===== config.mk =====
export PLATFORM = asap7
export DESIGN_NAME = gate_sweep_sequencer
export DESIGN_NICKNAME = d
export VERILOG_FILES = /design/src/rtl/gate_sweep_sequencer.sv
export SDC_FILE = /design/constraint.sdc
export NUM_CORES = 1
export LEC_CHECK = 0
export BUFFER_PORTS_ARGS = -buffer_cell BUFx2_ASAP7_75t_R
export CAP_MARGIN = 20
export CORE_MARGIN = 1
export CORE_UTILIZATION = 62
export CORNER = BC
export CTS_BUF_LIST = BUFx4_ASAP7_75t_R
export DETAILED_ROUTE_END_ITERATION = 16
export GPL_ROUTABILITY_DRIVEN = 0
export GPL_TIMING_DRIVEN = 0
export PLACE_DENSITY = 0.87
export SLEW_MARGIN = 20
export SYNTH_ARGS = -nofsm -noshare
export SYNTH_HDL_FRONTEND = slang
export SYNTH_SLANG_ARGS = --single-unit

===== constraint.sdc =====
# times in ps, capacitances in fF
create_clock -name io_in -period 270 [get_ports io_in]
set_input_delay 54 -clock io_in [delete_from_list [all_inputs] [get_ports io_in]]
set_output_delay 54 -clock io_in [all_outputs]
set_load 10 [all_outputs]

===== src/rtl/gate_sweep_sequencer.sv =====
// Self-test sequencer for a 2-input gate datapath (OR(a,~b), XOR, XNOR, AND).
// A start edge sweeps all four (a,b) vectors through the gate unit and compares
// each registered result against a fixed truth table, reporting on the user I/O.
module gate_sweep_sequencer #(
    parameter int unsigned SYNC_STAGES = 2,
    parameter int unsigned HOLD_CYCLES = 1
) (
    input  logic [7:0] io_in,
    output logic [7:0] io_out
);

    localparam int unsigned CntW = (HOLD_CYCLES > 1) ? $clog2(HOLD_CYCLES) : 1;

    typedef enum logic [1:0] {StIdle, StApply, StCheck, StDone} state_e;

    logic       clk;
    logic       rst;
    logic       start;
    logic       step_mode;
    logic       step;
    logic       fault_inj;
    logic [1:0] op;

    assign clk       = io_in[0];
    assign rst       = io_in[1];
    assign start     = io_in[2];
    assign step_mode = io_in[3];
    assign step      = io_in[4];
    assign fault_inj = io_in[5];
    assign op        = io_in[7:6];

    state_e                 state_q, state_d;
    logic [SYNC_STAGES-1:0] start_sync_q, step_sync_q;
    logic                   start_edge_q, step_edge_q;
    logic                   start_rise_q, step_rise_q;
    logic [1:0]             vec_q, vec_d;
    logic [1:0]             op_q, op_d;
    logic [CntW-1:0]        cnt_q, cnt_d;
    logic                   y_q, y_d;
    logic                   fail_q, fail_d;
    logic                   mismatch;
    logic                   gate_out;
    logic [3:0]             exp_row;
    logic                   advance;

    // Synchronize start/step and register a one-cycle rising-edge pulse for each.
    always_ff @(posedge clk or posedge rst) begin
        if (rst) begin
            start_sync_q <= '0;
            step_sync_q  <= '0;
            start_edge_q <= 1'b0;
            step_edge_q  <= 1'b0;
            start_rise_q <= 1'b0;
            step_rise_q  <= 1'b0;
        end else begin
            start_sync_q <= {start_sync_q[SYNC_STAGES-2:0], start};
            step_sync_q  <= {step_sync_q[SYNC_STAGES-2:0], step};
            start_edge_q <= start_sync_q[SYNC_STAGES-1];
            step_edge_q  <= step_sync_q[SYNC_STAGES-1];
            start_rise_q <= start_sync_q[SYNC_STAGES-1] & ~start_edge_q;
            step_rise_q  <= step_sync_q[SYNC_STAGES-1] & ~step_edge_q;
        end
    end

    // Gate unit and the reference truth table (bit i = vector i).
    always_comb begin
        gate_out = 1'b0;
        exp_row  = 4'b0000;
        unique case (op_q)
            2'b00: begin gate_out = vec_q[0] | ~vec_q[1];   exp_row = 4'b1011; end
            2'b01: begin gate_out = vec_q[0] ^ vec_q[1];    exp_row = 4'b0110; end
            2'b10: begin gate_out = ~(vec_q[0] ^ vec_q[1]); exp_row = 4'b1001; end
            2'b11: begin gate_out = vec_q[0] & vec_q[1];    exp_row = 4'b1000; end
            default: ;
        endcase
    end

    // Sequencer state register.
    always_ff @(posedge clk or posedge rst) begin
        if (rst) begin
            state_q <= StIdle;
            vec_q   <= '0;
            op_q    <= '0;
            cnt_q   <= '0;
            y_q     <= 1'b0;
            fail_q  <= 1'b0;
        end else begin
            state_q <= state_d;
            vec_q   <= vec_d;
            op_q    <= op_d;
            cnt_q   <= cnt_d;
            y_q     <= y_d;
            fail_q  <= fail_d;
        end
    end

    // Next-state logic: start accepted only when idle or done; step_mode is live in APPLY.
    always_comb begin
        state_d  = state_q;
        vec_d    = vec_q;
        op_d     = op_q;
        cnt_d    = cnt_q;
        y_d      = y_q;
        fail_d   = fail_q;
        mismatch = 1'b0;
        advance  = 1'b0;
        unique case (state_q)
            StIdle, StDone: begin
                if (start_rise_q) begin
                    state_d = StApply;
                    op_d    = op;
                    vec_d   = '0;
                    cnt_d   = '0;
                    fail_d  = 1'b0;
                end
            end
            StApply: begin
                advance = step_mode ? step_rise_q : (cnt_q == CntW'(HOLD_CYCLES - 1));
                if (advance) begin
                    state_d = StCheck;
                    y_d     = gate_out ^ fault_inj;
                end else if (!step_mode) begin
                    cnt_d = cnt_q + 1'b1;
                end
            end
            StCheck: begin
                mismatch = (y_q != exp_row[vec_q]);
                if (mismatch) begin
                    fail_d = 1'b1;
                end
                if (vec_q == 2'd3) begin
                    state_d = StDone;
                end else begin
                    state_d = StApply;
                    vec_d   = vec_q + 2'd1;
                    cnt_d   = '0;
                end
            end
            default: state_d = StIdle;
        endcase
    end

    // Status outputs are decoded from registered state so reset clears them at once.
    always_comb begin
        io_out[0] = vec_q[0];
        io_out[1] = vec_q[1];
        io_out[2] = y_q;
        io_out[3] = (state_q == StApply) || (state_q == StCheck);
        io_out[4] = (state_q == StDone);
        io_out[5] = (state_q == StDone) && !fail_q;
        io_out[6] = fail_q;
        io_out[7] = mismatch;
    end

endmodule


# Yosys cells after proc, flatten, opt, wreduce, memory -nomap -nowiden
# Cells that the tools add are included.
# op_classes
add_sub_neg,2
n_lt_le_gt_ge,1
eq_ne,14
muxes,20
bitwise_logic,11
reduce_logical,13
# op_table
op,n
case mux 4 bit (4 select lines),1
!= test 2 bit (second input constant),6
equality test 2 bit (second input constant),5
2-to-1 mux 2 bit,5
2-to-1 mux 1 bit,8
case mux 2 bit (3 select lines),1
AND reduction 2 bit,3
AND reduction 3 bit,2
inverter 1 bit,5
equality test 2 x 1 -> 1 bit (second input constant),2
logical NOT 2 bit,2
case mux 1 bit (4 select lines),1
case mux 2 bit (2 select lines),1
AND reduction 4 bit,1
bitwise AND 1 bit,3
< comparator 2 x 3 -> 1 bit (second input constant),1
case mux 1 bit (3 select lines),1
adder 2 x 1 -> 2 bit (second input constant),1
binary-select mux 1 bit (select 2 bit),1
case mux 1 bit (2 select lines),1
nonzero test 2 bit,1
OR reduction 2 bit,1
bitwise XOR 1 bit,2
adder 1 bit (second input constant),1
5 further kinds,5
# totals
reg_bits,17
in_bits,8
out_inout_bits,8

# Depth between registers and ports, before layout
# Gate-level depths: netlist of run 1.
# logic_depth
ltp_word,7
depth_mapped,6
depth_no_buf,4

# Worst setup path after synthesis of run 1
# No wires, ideal clock.
# synth_timing
path_kind,flip-flop to output port
from,register vec_q[1]
to,output port io_out[7]
arrival_ps,172.7
required_ps,216.0
slack_ps,43.3
stages_incl_launch_ff,6
n_path_buf,1
path_cell_list,DFFASRHQNx1 -> INVx2 -> AND3x1 -> OA31x2 -> AO21x1 -> BUFx2
# synth_via
elab_chain_cells,4
# synth_lines
item,line,rtl
from (decl),36,"logic [1:0] vec_q, vec_d;"
from (signal assigned),89,vec_q <= vec_d;
binary-select mux 1 bit (select 2 bit),127,mismatch = (y_q != exp_row[vec_q]);
2-to-1 mux 1 bit (not written as such),127,
!= test 1 bit,127,
2-to-1 mux 1 bit,107,unique case (state_q)
to (decl),9,output logic [7:0] io_out
# No other way between the ends. The select of a mux whose other input is x is not followed.

==> flow_results.org, run 1 <==
** Die
- The floorplan step defined a die boundary enclosing 44.7 um^2.
- Starting utilization of the core area :: 0.638
- In this run the core area contains 17 standard-cell rows.
- Measured along the x axis, the die boundary spans 6.68 um.
- Total core area :: 21.3 um^2
- From bottom edge to top edge, the die measures 6.68 um.
- Boundary pin count :: 16

** Routing
- Final WL :: 308 um
- Violation count after the first detailed-route iteration :: 9
- Detail-routed net length per standard cell :: 1.65 um
- Number of iterations in the first detailed-routing pass :: 4
- Drt via density :: 6.10
- The detailed router placed 1140 vias in this run.
- Number of nets with antenna violations after detailed routing :: 0
- DRC errors left :: 0

** CTS
- Insertion delay of the later-clocked pin in the worst-skew pair :: 38 ps
- Buffers inserted to repair hold after CTS numbered 0.
- After clock tree synthesis, the clock-pin slew on the worst setup and hold paths is 16 ps.
- TritonCTS built the clock tree.

** Final layout
- Ant diodes :: 0
- P&R area growth vs syn :: 39.4%
- Number of non-filler instances in the completed layout :: 187
- The multi-input combinational cells in the finished layout cover a total of 5.67 um^2.
- Registers take 6.44 um^2.
- Layout cell share with drive strength beyond 1 :: 0.444
- Final nets :: 159
- The layout has 70 filler cells.
- Post-route core utilization :: 0.890

** Global route
- Number of global-route vias before repair :: 1349
- The total overflow left after global routing is 0.
- Across every metal layer, demand over resource in global routing totals 0.108.
- Wire length of the first global-routing pass :: 508 um
- Largest net degree at the start of global routing :: 12

** Synthesis
- After synthesis, the largest family of logic cells by area is compound AO/OA/AOI/OAI gates.
- Yosys Warn Count :: 1
- Cell count after synthesis :: 89
- The fraction of the mapped netlist area in compound gates was 0.208.
- Of the total synthesized cell area, the portion taken by AND, OR, NAND and NOR gates is 0.184.
- The cell area that synthesis handed to floorplanning was 13.6 um^2.
- The share of the Yosys chip area taken by registers is 0.474.
- The synthesized design contains 17 register bits.
- Average instance area after synthesis :: 0.153 um^2
- Number of different library cells in the post-synthesis netlist :: 30
- Adder-cell share of the synthesized area :: 0
- Share of the synthesized netlist area taken by xor and xnor gates :: 0.0247

** Run
- Count of max-cap constraint violations :: 0

** Setup path
- Largest stage delay on the critical path :: 31 ps
- Crit path kind :: clk -> reg
- The worst setup path is captured at a flop.
- The worst setup path is launched from a clock port.
- Along the worst path, the maximum fanout reaches 3.
- The critical path goes through BUFx4, BUFx4, AND2x2, OR4x2, BUFx4, BUFx4, OA211x2, NOR2x2.
- The most numerous cell type found on the critical path is BUFx4.
- WP buf/inv :: 4
- For the worst setup path, the data required time is 295 ps.
- CP max stage cell :: OA211x2
- For the worst setup path, the data arrival time is 293 ps.
- Gate family responsible for the most delay along the worst path :: buffers and inverters

** Status
- The final reports fail on negative hold slack.
- Status :: finished with violations

** STA
- RSZ-0062 raised after global routing :: false
- The hold violation count in the final report is 4.
- Slew Viols, Final :: 0
- On the final layout, the worst clock skew is 1.68 ps.
- Worst hold-check slack :: -40.1 ps
- Worst slew margin relative to its limit :: 0.860
- In the final timing run, aggregate negative setup slack is 0 ps.
- Setup violations remaining at the end of the flow were counted as 0.
- At the pin with the least slew margin, the transition time is 44.9 ps.

** Placement
- Buffers placed on the I/O ports in this run total 8.
- Detailed placement ended at an HPWL of 151 um.
- Placed instance count :: 147

** Pwr
- Tot Pwr :: 955 uW
- In this run the static leakage power is 9.62 nW.
- Highest ir drop seen on vdd :: 21000 uV
- Cell area power density :: 50400 nW/um^2

** Worst hold path
- The path class of the tightest hold or removal check is clk -> reg.
==> cell usage in the layout, fill, tap and decap left out, types with 2 or more instances in the layout <==
| master | count |
|---|---|
| BUFx2 | 10 |
| NOR2x1 | 4 |
| AND2x2 | 6 |
| BUFx6f | 4 |
| AND3x1 | 4 |
| INVx4 | 2 |
| BUFx3 | 4 |
| BUFx4 | 17 |
| INVx2 | 3 |
| AO21x1 | 2 |
| OA31x2 | 3 |
| OA211x2 | 4 |
| INVx1 | 29 |
| DFFASRHQNx1 | 17 |
| TIEHIx1 | 17 |
| NAND2x1 | 5 |
| OA21x2 | 5 |
| OR3x1 | 2 |
==> registers in the layout, indices dropped and copies added, names as in the netlist <==
name / count
start_edge_q: 1
step_rise_q: 1
fail_q: 1
op_q: 2
state_q: 2
start_rise_q: 1
cnt_q: 1
start_sync_q: 2
step_edge_q: 1
vec_q: 2
step_sync_q: 2
y_q: 1
==> cells in the mapped netlist <==
library cell   n  area share
OA22x2         1       0.011
AOI22x1        1       0.011
AND2x2         6       0.039
AO32x1         1      0.0086
DFFASRHQNx1   17        0.47
BUFx6f         3       0.032
OA21x2         5       0.038
OR2x2          1      0.0064
INVx2          1      0.0043
OR4x2          1      0.0086
AO21x1         2       0.013
AO211x2        1       0.017
OR2x6          1       0.013
OA31x2         3       0.048
BUFx2          4       0.021
AOI21x1        1      0.0086
OR3x1          2       0.013
XOR2x1         1       0.013
NAND2x1        5       0.032
TIEHIx1        1      0.0032
AND3x1         4       0.026
NOR2x2         1       0.011
NOR2x1         4       0.026
XOR2x2         1       0.012
INVx4          1      0.0064
AND2x4         1       0.011
OAI21x1        1      0.0086
AO22x2         1       0.011
OA211x2        4       0.034
INVx1         13       0.042
==> worst paths after layout <==
path | cells past startpoint | endpoint | startpoint | slack [ps]
min in group asynchronous | 3 | fail_q | io_in[1] | 122
worst max register to register | 6 | cnt_q | state_q[0] | 72
worst max-delay path | 8 | cnt_q | io_in[3] | 2
worst min register to register | 1 | step_sync_q[1] | step_sync_q[0] | 31
worst min-delay path | 0 | start_sync_q[0] | io_in[2] | -40
max in group asynchronous | 3 | state_q[1] | io_in[1] | 134
==> timing repair <==
action                                  4_1_cts  5_1_grt
setup buffers                                 3        1
gates cloned                                  0        0
resized for setup                             3        0
endpoints found under the setup margin        1        1
pin swaps                                     3        1
==> layout make-up <==
class / instances / share of cell area
clock buffer: 17 / 0.0915
buffer: 6 / 0.0346
tap: 34 / 0.0523
timing repair buffer: 12 / 0.0530
tie: 17 / 0.0392
inverter: 13 / 0.0331
multi-input combinational: 49 / 0.299
sequential: 17 / 0.340
clock inverter: 22 / 0.0576
==> logic make-up (layout without fill, tap and decap cells) <==
group,after synthesis,after routing
flip-flops,17,17
other,1,17
buffers and inverters,22,70
AO/OA/AOI/OAI,21,21
AND/OR/NAND/NOR,26,26
XOR/XNOR,2,2
==> power breakdown <==
| part | leakage [nW] | switching [mW] | internal, mW |
|---|---|---|---|
| combinational | 4.63 | 0.212 | 0.156 |
| clock | 3.02 | 0.179 | 0.228 |
| sequential | 1.97 | 0.0328 | 0.148 |
| total | 9.62 | 0.424 | 0.531 |
==> per-layer routing <==
metal | part of all wire | vias up | track usage | wire length (um)
M5 | 0.13 | 0 | 0.184 | 41
M4 | 0.18 | 69 | 0.114 | 55
M2 | 0.25 | 531 | 0.126 | 76
M7 | 0 | - | 0 | 0
M1 | - | 392 | - | -
M3 | 0.44 | 148 | 0.144 | 134
M6 | 0 | 0 | 0 | 0
==> stage by stage <==
stage | instance area, um^2 | setup slack (ps) | hold slack, ps
finish | 19.0 | 2.17 | -40.1
global route | 19.0 | 0.318 | -40.5
CTS | 19.0 | 2.04 | -40.2
detailed placement | 15.9 | 31.7 | 12.4
global placement | 15.9 | 31.7 | 12.4
floorplan | 14.3 | 31.8 | 12.4
Power figures use the tool's default switching activity.
==> run 2, diff against run 1 <==
--- a/config.mk
+++ b/config.mk
@@ -8,13 +8,13 @@
 export BUFFER_PORTS_ARGS = -buffer_cell BUFx2_ASAP7_75t_R
 export CAP_MARGIN = 20
 export CORE_MARGIN = 1
-export CORE_UTILIZATION = 62
+export CORE_UTILIZATION = 58
 export CORNER = BC
 export CTS_BUF_LIST = BUFx4_ASAP7_75t_R
 export DETAILED_ROUTE_END_ITERATION = 16
 export GPL_ROUTABILITY_DRIVEN = 0
 export GPL_TIMING_DRIVEN = 0
-export PLACE_DENSITY = 0.87
+export PLACE_DENSITY = 0.82
 export SLEW_MARGIN = 20
 export SYNTH_ARGS = -nofsm -noshare
 export SYNTH_HDL_FRONTEND = slang
==> constraint.sdc (replaced) <==
# times in ps, capacitances in fF
create_clock -name io_in -period 260 [get_ports io_in]
set_input_delay 52 -clock io_in [delete_from_list [all_inputs] [get_ports io_in]]
set_output_delay 52 -clock io_in [all_outputs]
set_load 10 [all_outputs]
==> run 2 against run 1 <==
The run still ends with negative hold slack unresolved; routed wire length is 10% lower; clock power hardly changed; largest power group unchanged; global-route usage is 2.2 points lower; via count is 4.6% lower; power is 0.79% higher; count of clock-buffer cells in the layout is 1 lower; largest cell class unchanged; sequential power is 4% higher.
==> flow_results.org, run 2 (synthesis results as in run 1) <==
** Final layout
- Ant diodes :: 0
- P&R area growth vs syn :: 38.1%
- Of the cells placed in the final design, the portion with a size suffix greater than 1 is 0.440.
- Leaving out fill and tap cells, the most frequent cells in the layout are INVx1, DFFASRHQNx1, TIEHIx1.
- Final instance area :: 18.8 um^2
- Final nets :: 156
- Leaving out fill and tap cells, the most frequent cell in the layout is INVx1.

** Setup path
- Data arrival time of the critical path :: 201 ps
- On the critical path the largest part of the delay comes from compound AO/OA/AOI/OAI gates.
- Of all nets on the critical path, the largest fanout is 6.
- On the critical path, the stage with the largest delay is an instance of DFFASRHQNx1.
- STA puts the critical path data required time at 208 ps.
- Worst Setup Start Kind :: flop
- The worst setup path is captured at an output pin.
- The critical path contains buffers and inverters numbering 2 combined.
- Most common cell on crit path :: BUFx6f
- The signal on the critical path passes through BUFx6f, XOR2x1, AO22x2, OA31x2, AO21x1, BUFx6f.
- By startpoint and endpoint, the worst setup path is classified as reg -> out.
- In this design, the stage delay of the slowest critical-path cell is 45 ps.

** Routing
- For this block, the via count after detailed routing is 1088.
- M2 layer wirelength in the final routing :: 78 um
- Final WL :: 277 um
- Violation count after the first detailed-route iteration :: 26
- The first TritonRoute pass finished after 2 iterations.
- Once detail routing completed, the nets flagged for antenna violations numbered 0.
- Detail Route M3 WL :: 110 um
- Summed over all nets, wire length on M4 after detailed routing comes to 40 um.
- Drt via density :: 5.91
- In the routed design, unresolved DRC markers number 0.
- Detail-routed net length per standard cell :: 1.51 um

** CTS
- Insertion delay of the later-clocked pin in the worst-skew pair :: 38 ps
- Post-CTS Hold Fix Bufs :: 0
- Clock-pin slew was measured on the worst setup and hold paths at 15 ps.
- TritonCTS built the clock tree.

** Die
- Die ar. :: 46.8 um^2
- # rows :: 17
- The die is 6.84 um wide.
- The floorplan step defined a core boundary enclosing 22.1 um^2.
- Starting utilization of the core area :: 0.617
- Boundary pin count :: 16
- Height of the die :: 6.84 um

** STA
- For the pin with the worst max-slew slack, the measured transition is 40.1 ps.
- Post-Route Skew :: 1.51 ps
- Setup repair after global routing left no endpoint under its margin.
- The total count of max-transition violations in the final report was 0.
- The hold violation count in the final report came to 4.
- Setup violations remaining at the end of the flow were counted as 0.
- The worst pin sits at a relative slew slack of 0.875.
- Worst hold-check slack :: -39.7 ps
- Timing-limited maximum frequency :: 3960 MHz
- Ratio of final minimum period to clock period :: 0.971
- Total Negative Setup Slacks :: 0 ps
- Minimum clock period after layout :: 253 ps

** Global route
- The number of global-route vias before repair was 1319.
- Gr usage total :: 0.0868
- Entering global routing, the biggest net connects 11 pins.
- Overflow left after global routing :: 0
- Wire length of the first global-routing pass :: 457 um

** Status
- The final reports fail on negative hold slack.
- Status :: finished with violations

** Placement
- Post-DP Area :: 15.9 um^2
- Sum of net half-perimeters after detailed placement :: 160 um
- Buffers added on ports :: 8

** Pwr
- In this run the power density over the cells is 51300 nW/um^2.
- Highest ir drop seen on vdd :: 20700 uV
- Leakage :: 9.56 nW
- Tot Pwr :: 963 uW

** Worst hold path
- Worst hold path type :: clk -> reg

** Run
- Count of max-cap constraint violations :: 0
-- run 2: where the power goes --
part	internal, mW	total, mW	switching, mW
combinational	0.153	0.366	0.213
sequential	0.153	0.187	0.0336
clock	0.232	0.410	0.179
-- run 2: path summary, 6_finish.rpt --
path	start	to	slack (ps)	cells past startpoint
min in group asynchronous	io_in[1]	vec_q[0]	117	3
max in group asynchronous	io_in[1]	start_rise_q	128	3
worst min register to register	step_sync_q[0]	step_sync_q[1]	33	1
worst max-delay path	vec_q[0]	io_out[7]	7	6
worst max register to register	state_q[0]	cnt_q	83	5
worst min-delay path	io_in[2]	start_sync_q[0]	-40	0
-- run 2: metal layers --
metal  track usage  up-vias  share of wire
M6         0.00407        0              0
M5           0.159        2           0.17
M1               -      385              -
M2           0.110      511           0.28
M4          0.0909       63           0.14
M7               0        -              0
M3          0.0956      127           0.40
-- run 2: metrics by stage --
| step | setup WS, ps | util | instances |
|---|---|---|---|
| after floorplan | 26.8 | - | 105 |
| after global placement | 26.7 | 0.720 | 147 |
| after detailed placement | 26.7 | 0.720 | 147 |
| after CTS | 1.55 | 0.853 | 185 |
| after global routing | 4.66 | 0.851 | 184 |
| final | 7.48 | 0.851 | 184 |
-- run 2: repair_timing --
action                     4_1_cts  5_1_grt
setup endpoints to repair        2        1
gates resized for setup          4        1
setup buffers                    3        0
pin swaps                        2        0
gates cloned                     0        0
-- run 2: area by class of cell --
class / count / area, um^2
Fill cell: 90 / 3.28
Timing Repair Buffer: 11 / 0.919
Buffer: 6 / 0.656
Tap cell: 34 / 0.991
Clock buffer: 16 / 1.63
Sequential cell: 17 / 6.44
Multi-Input combinational cell: 49 / 5.79
Clock inverter: 21 / 0.977
Tie cell: 17 / 0.744
Inverter: 13 / 0.627
-- run 2: worst reg2reg max path, delay by kind of cell (launching register included) --
family,cells,stage delay [ps]
simple gates,2,38
compound gates,1,31
buf+inv,2,45
flops,1,51
==> run 3, diff against run 2 <==
==> config.mk (replaced) <==
export PLATFORM = asap7
export DESIGN_NAME = gate_sweep_sequencer
export DESIGN_NICKNAME = d
export VERILOG_FILES = /design/src/rtl/gate_sweep_sequencer.sv
export SDC_FILE = /design/constraint.sdc
export NUM_CORES = 1
export LEC_CHECK = 0
export BUFFER_PORTS_ARGS = -buffer_cell BUFx4_ASAP7_75t_R
export CAP_MARGIN = 20
export CORE_MARGIN = 1
export CORE_UTILIZATION = 56
export CORNER = BC
export DETAILED_ROUTE_END_ITERATION = 16
export GPL_ROUTABILITY_DRIVEN = 0
export GPL_TIMING_DRIVEN = 0
export PLACE_DENSITY = 0.8
export SYNTH_ARGS = -nofsm -noshare
export SYNTH_HDL_FRONTEND = slang
export SYNTH_SLANG_ARGS = --single-unit
==> run 3 against run 2 <==
The run still ends with negative hold slack unresolved; routed wire length decreased by 8.3%; critical path depth increased by 2; critical endpoint is now cnt_q; count of clock-buffer cells in the layout increased by 4; die area increased by 2.5%; via count decreased by 2.9%; first-iteration DRC count decreased by 23%; register-to-register slack got worse by 9 ps; cell area increased by 0.78%; sequential share of layout area decreased by 0.26 points; power decreased by 1.9%; setup slack improved by 3.1 ps.
==> flow_results.org, run 3 (synthesis results as in run 1) <==
** Status
- The flow ran to the end, but the final reports show violations.
- Violated checks :: negative hold slack

** Pwr
- For this design the static power due to leakage is 9.62 nW.
- Dividing total power by cell area gives a power density of 49900 nW/um^2.
- After layout, the design draws a total of 944 uW.
- VDD sags by at most 21900 uV.

** Routing
- Once detail routing completed, the nets flagged for antenna violations numbered 0.
- For this block, the initial DRC count from the detailed router was 20.
- The first detailed-routing pass took 3 iterations.
- After detailed routing, the M3 layer carries 104 um of wire.
- Final WL :: 254 um
- Drt via density :: 5.65
- Via count of the routed design :: 1056
- Detail-routed net length per standard cell :: 1.36 um
- For this run, design rule violations remaining after detail routing come to 0.
- After detailed routing, no signal wire sits above M5.
- Length of routed M4 wiring :: 37 um
- M2 layer wirelength in the final routing :: 80 um

** STA
- Minimum clock period after layout :: 249 ps
- In this run the tightest slew margin relative to its limit is 0.876.
- The hold violation count in the final report came to 4.
- Derived from the worst setup path, the maximum achievable clock frequency is 4020 MHz.
- Across the routed clock network, the largest skew measured is 2.41 ps.
- Worst hold-check slack :: -33.0 ps
- Slew Viols, Final :: 0
- Ratio of final minimum period to clock period :: 0.959
- RSZ-0062 raised after global routing :: false
- Worst Max-Slew Pin Slew :: 39.8 ps
- Summed over all failing endpoints, the final setup total negative slack is 0 ps.
- Setup violations remaining at the end of the flow were counted as 0.

** Die
- In this run the core area contains 17 standard-cell rows.
- After floorplanning, the core was sized to cover 22.3 um^2.
- Boundary pin count :: 16
- Measured along the y axis, the die boundary spans 6.93 um.
- The floorplan step defined a die boundary enclosing 48.0 um^2.
- The initial utilization of the core area, before any placement, comes to 0.610.
- Horiz. Die Dim :: 6.93 um

** Setup path
- For the worst setup path, the data arrival time is 270 ps.
- The worst setup path is captured at a flop.
- The critical path is of the clk -> reg type.
- The worst register-to-register path begins at state_q[0].
- Data on the critical path is required at its endpoint by 280 ps.
- Along the worst path, the maximum fanout reaches 3.
- Critical path origin :: io_in[3]
- Worst Setup Start Kind :: clock port
- Setup slack on the worst reg-to-reg path comes out at 74 ps.

** Final layout
- Total area of multi-input combinational cells :: 5.67 um^2
- Final nets :: 159
- Of the cells placed in the final design, the portion with a size suffix greater than 1 is 0.444.
- Post-route core utilization :: 0.848
- Compared with the post-synthesis result, the final layout area differs by 39.1%.
- The library cells used most frequently in the layout, excluding fill and tap cells, are INVx1, BUFx2, DFFASRHQNx1, TIEHIx1, BUFx4.
- FF/Latch Area :: 6.44 um^2
- Once layout is complete, the cells apart from fillers number 187.
- The repair_antennas step left the layout with diodes totalling 0.
- The library cell used most frequently in the layout, excluding fill and tap cells, is INVx1.
- Filler cells :: 97

** Placement
- Buffers added on ports :: 8
- The number of placed instances, taps included, is 147.
- Summed over all nets, the half-perimeter wirelength after detailed placement is 148 um.

** Global route
- Number of global-route vias before repair :: 1268
- Entering global routing, the biggest net connects 11 pins.
- Overflow left after global routing :: 0
- For this run, the total global-route usage over all layers was measured as 0.0757.
- Wire length of the first global-routing pass :: 402 um

** CTS
- The later pin in the worst-skew pair is clocked with a latency of 34 ps.
- TritonCTS clock tree :: built
- Clock-pin slew reported for the worst setup and hold paths after clock tree synthesis :: 22 ps

** Worst hold path
- Worst hold path type :: clk -> reg
- In this run the most critical hold path is launched from io_in[2].

** Run
- Max-cap violations in this run came to 0.
run 3: repair_timing:
item / in CTS / in global routing
hold buffers: 0 / 0
setup buffers: 1 / 3
pin swaps: 1 / 2
endpoints found under the setup margin: 1 / 1
resized for setup: 2 / 0
run 3: metrics by stage:
step / area (um^2) / setup WS, ps
after floorplan: 14.3 / 26.8
after global placement: 16.1 / 26.7
after detailed placement: 16.1 / 26.7
after CTS: 18.7 / 1.49
after global routing: 18.9 / 8.71
final: 18.9 / 10.5
run 3: report_power, final:
group | switching [mW] | internal [mW]
Combinational | 0.216 | 0.172
Clock | 0.172 | 0.204
Sequential | 0.0278 | 0.153
run 3: area by class of cell:
class | count | area share
Clock inverter | 19 | 0.0455
Timing Repair Buffer | 12 | 0.0670
Tie cell | 17 | 0.0393
Multi-Input combinational cell | 49 | 0.300
Sequential cell | 17 | 0.341
Buffer | 6 | 0.0347
Tap cell | 34 | 0.0524
Inverter | 13 | 0.0331
Clock buffer | 20 | 0.0878
run 3: metal layers:
metal	vias to the layer above	GRT usage
M7	-	0
M6	0	0
M5	0	0.131
M4	44	0.0866
M3	100	0.0839
M2	521	0.0980
M1	391	-
run 3: worst paths after layout:
kind                                    to  depth (start not counted)
max                                  cnt_q                          8
min                        start_sync_q[0]                          0
max reg2reg                          cnt_q                          6
min reg2reg                 step_sync_q[1]                          1
max in group asynchronous       state_q[1]                          3
min in group asynchronous         vec_q[1]                          3
run 3: worst max-delay path, cell delays in order:
cell	delay, ps
BUFx2	12
BUFx2	15
AND2x2	14
OR4x2	30
BUFx2	15
BUFx2	16
OA211x2	30
NOR2x2	7
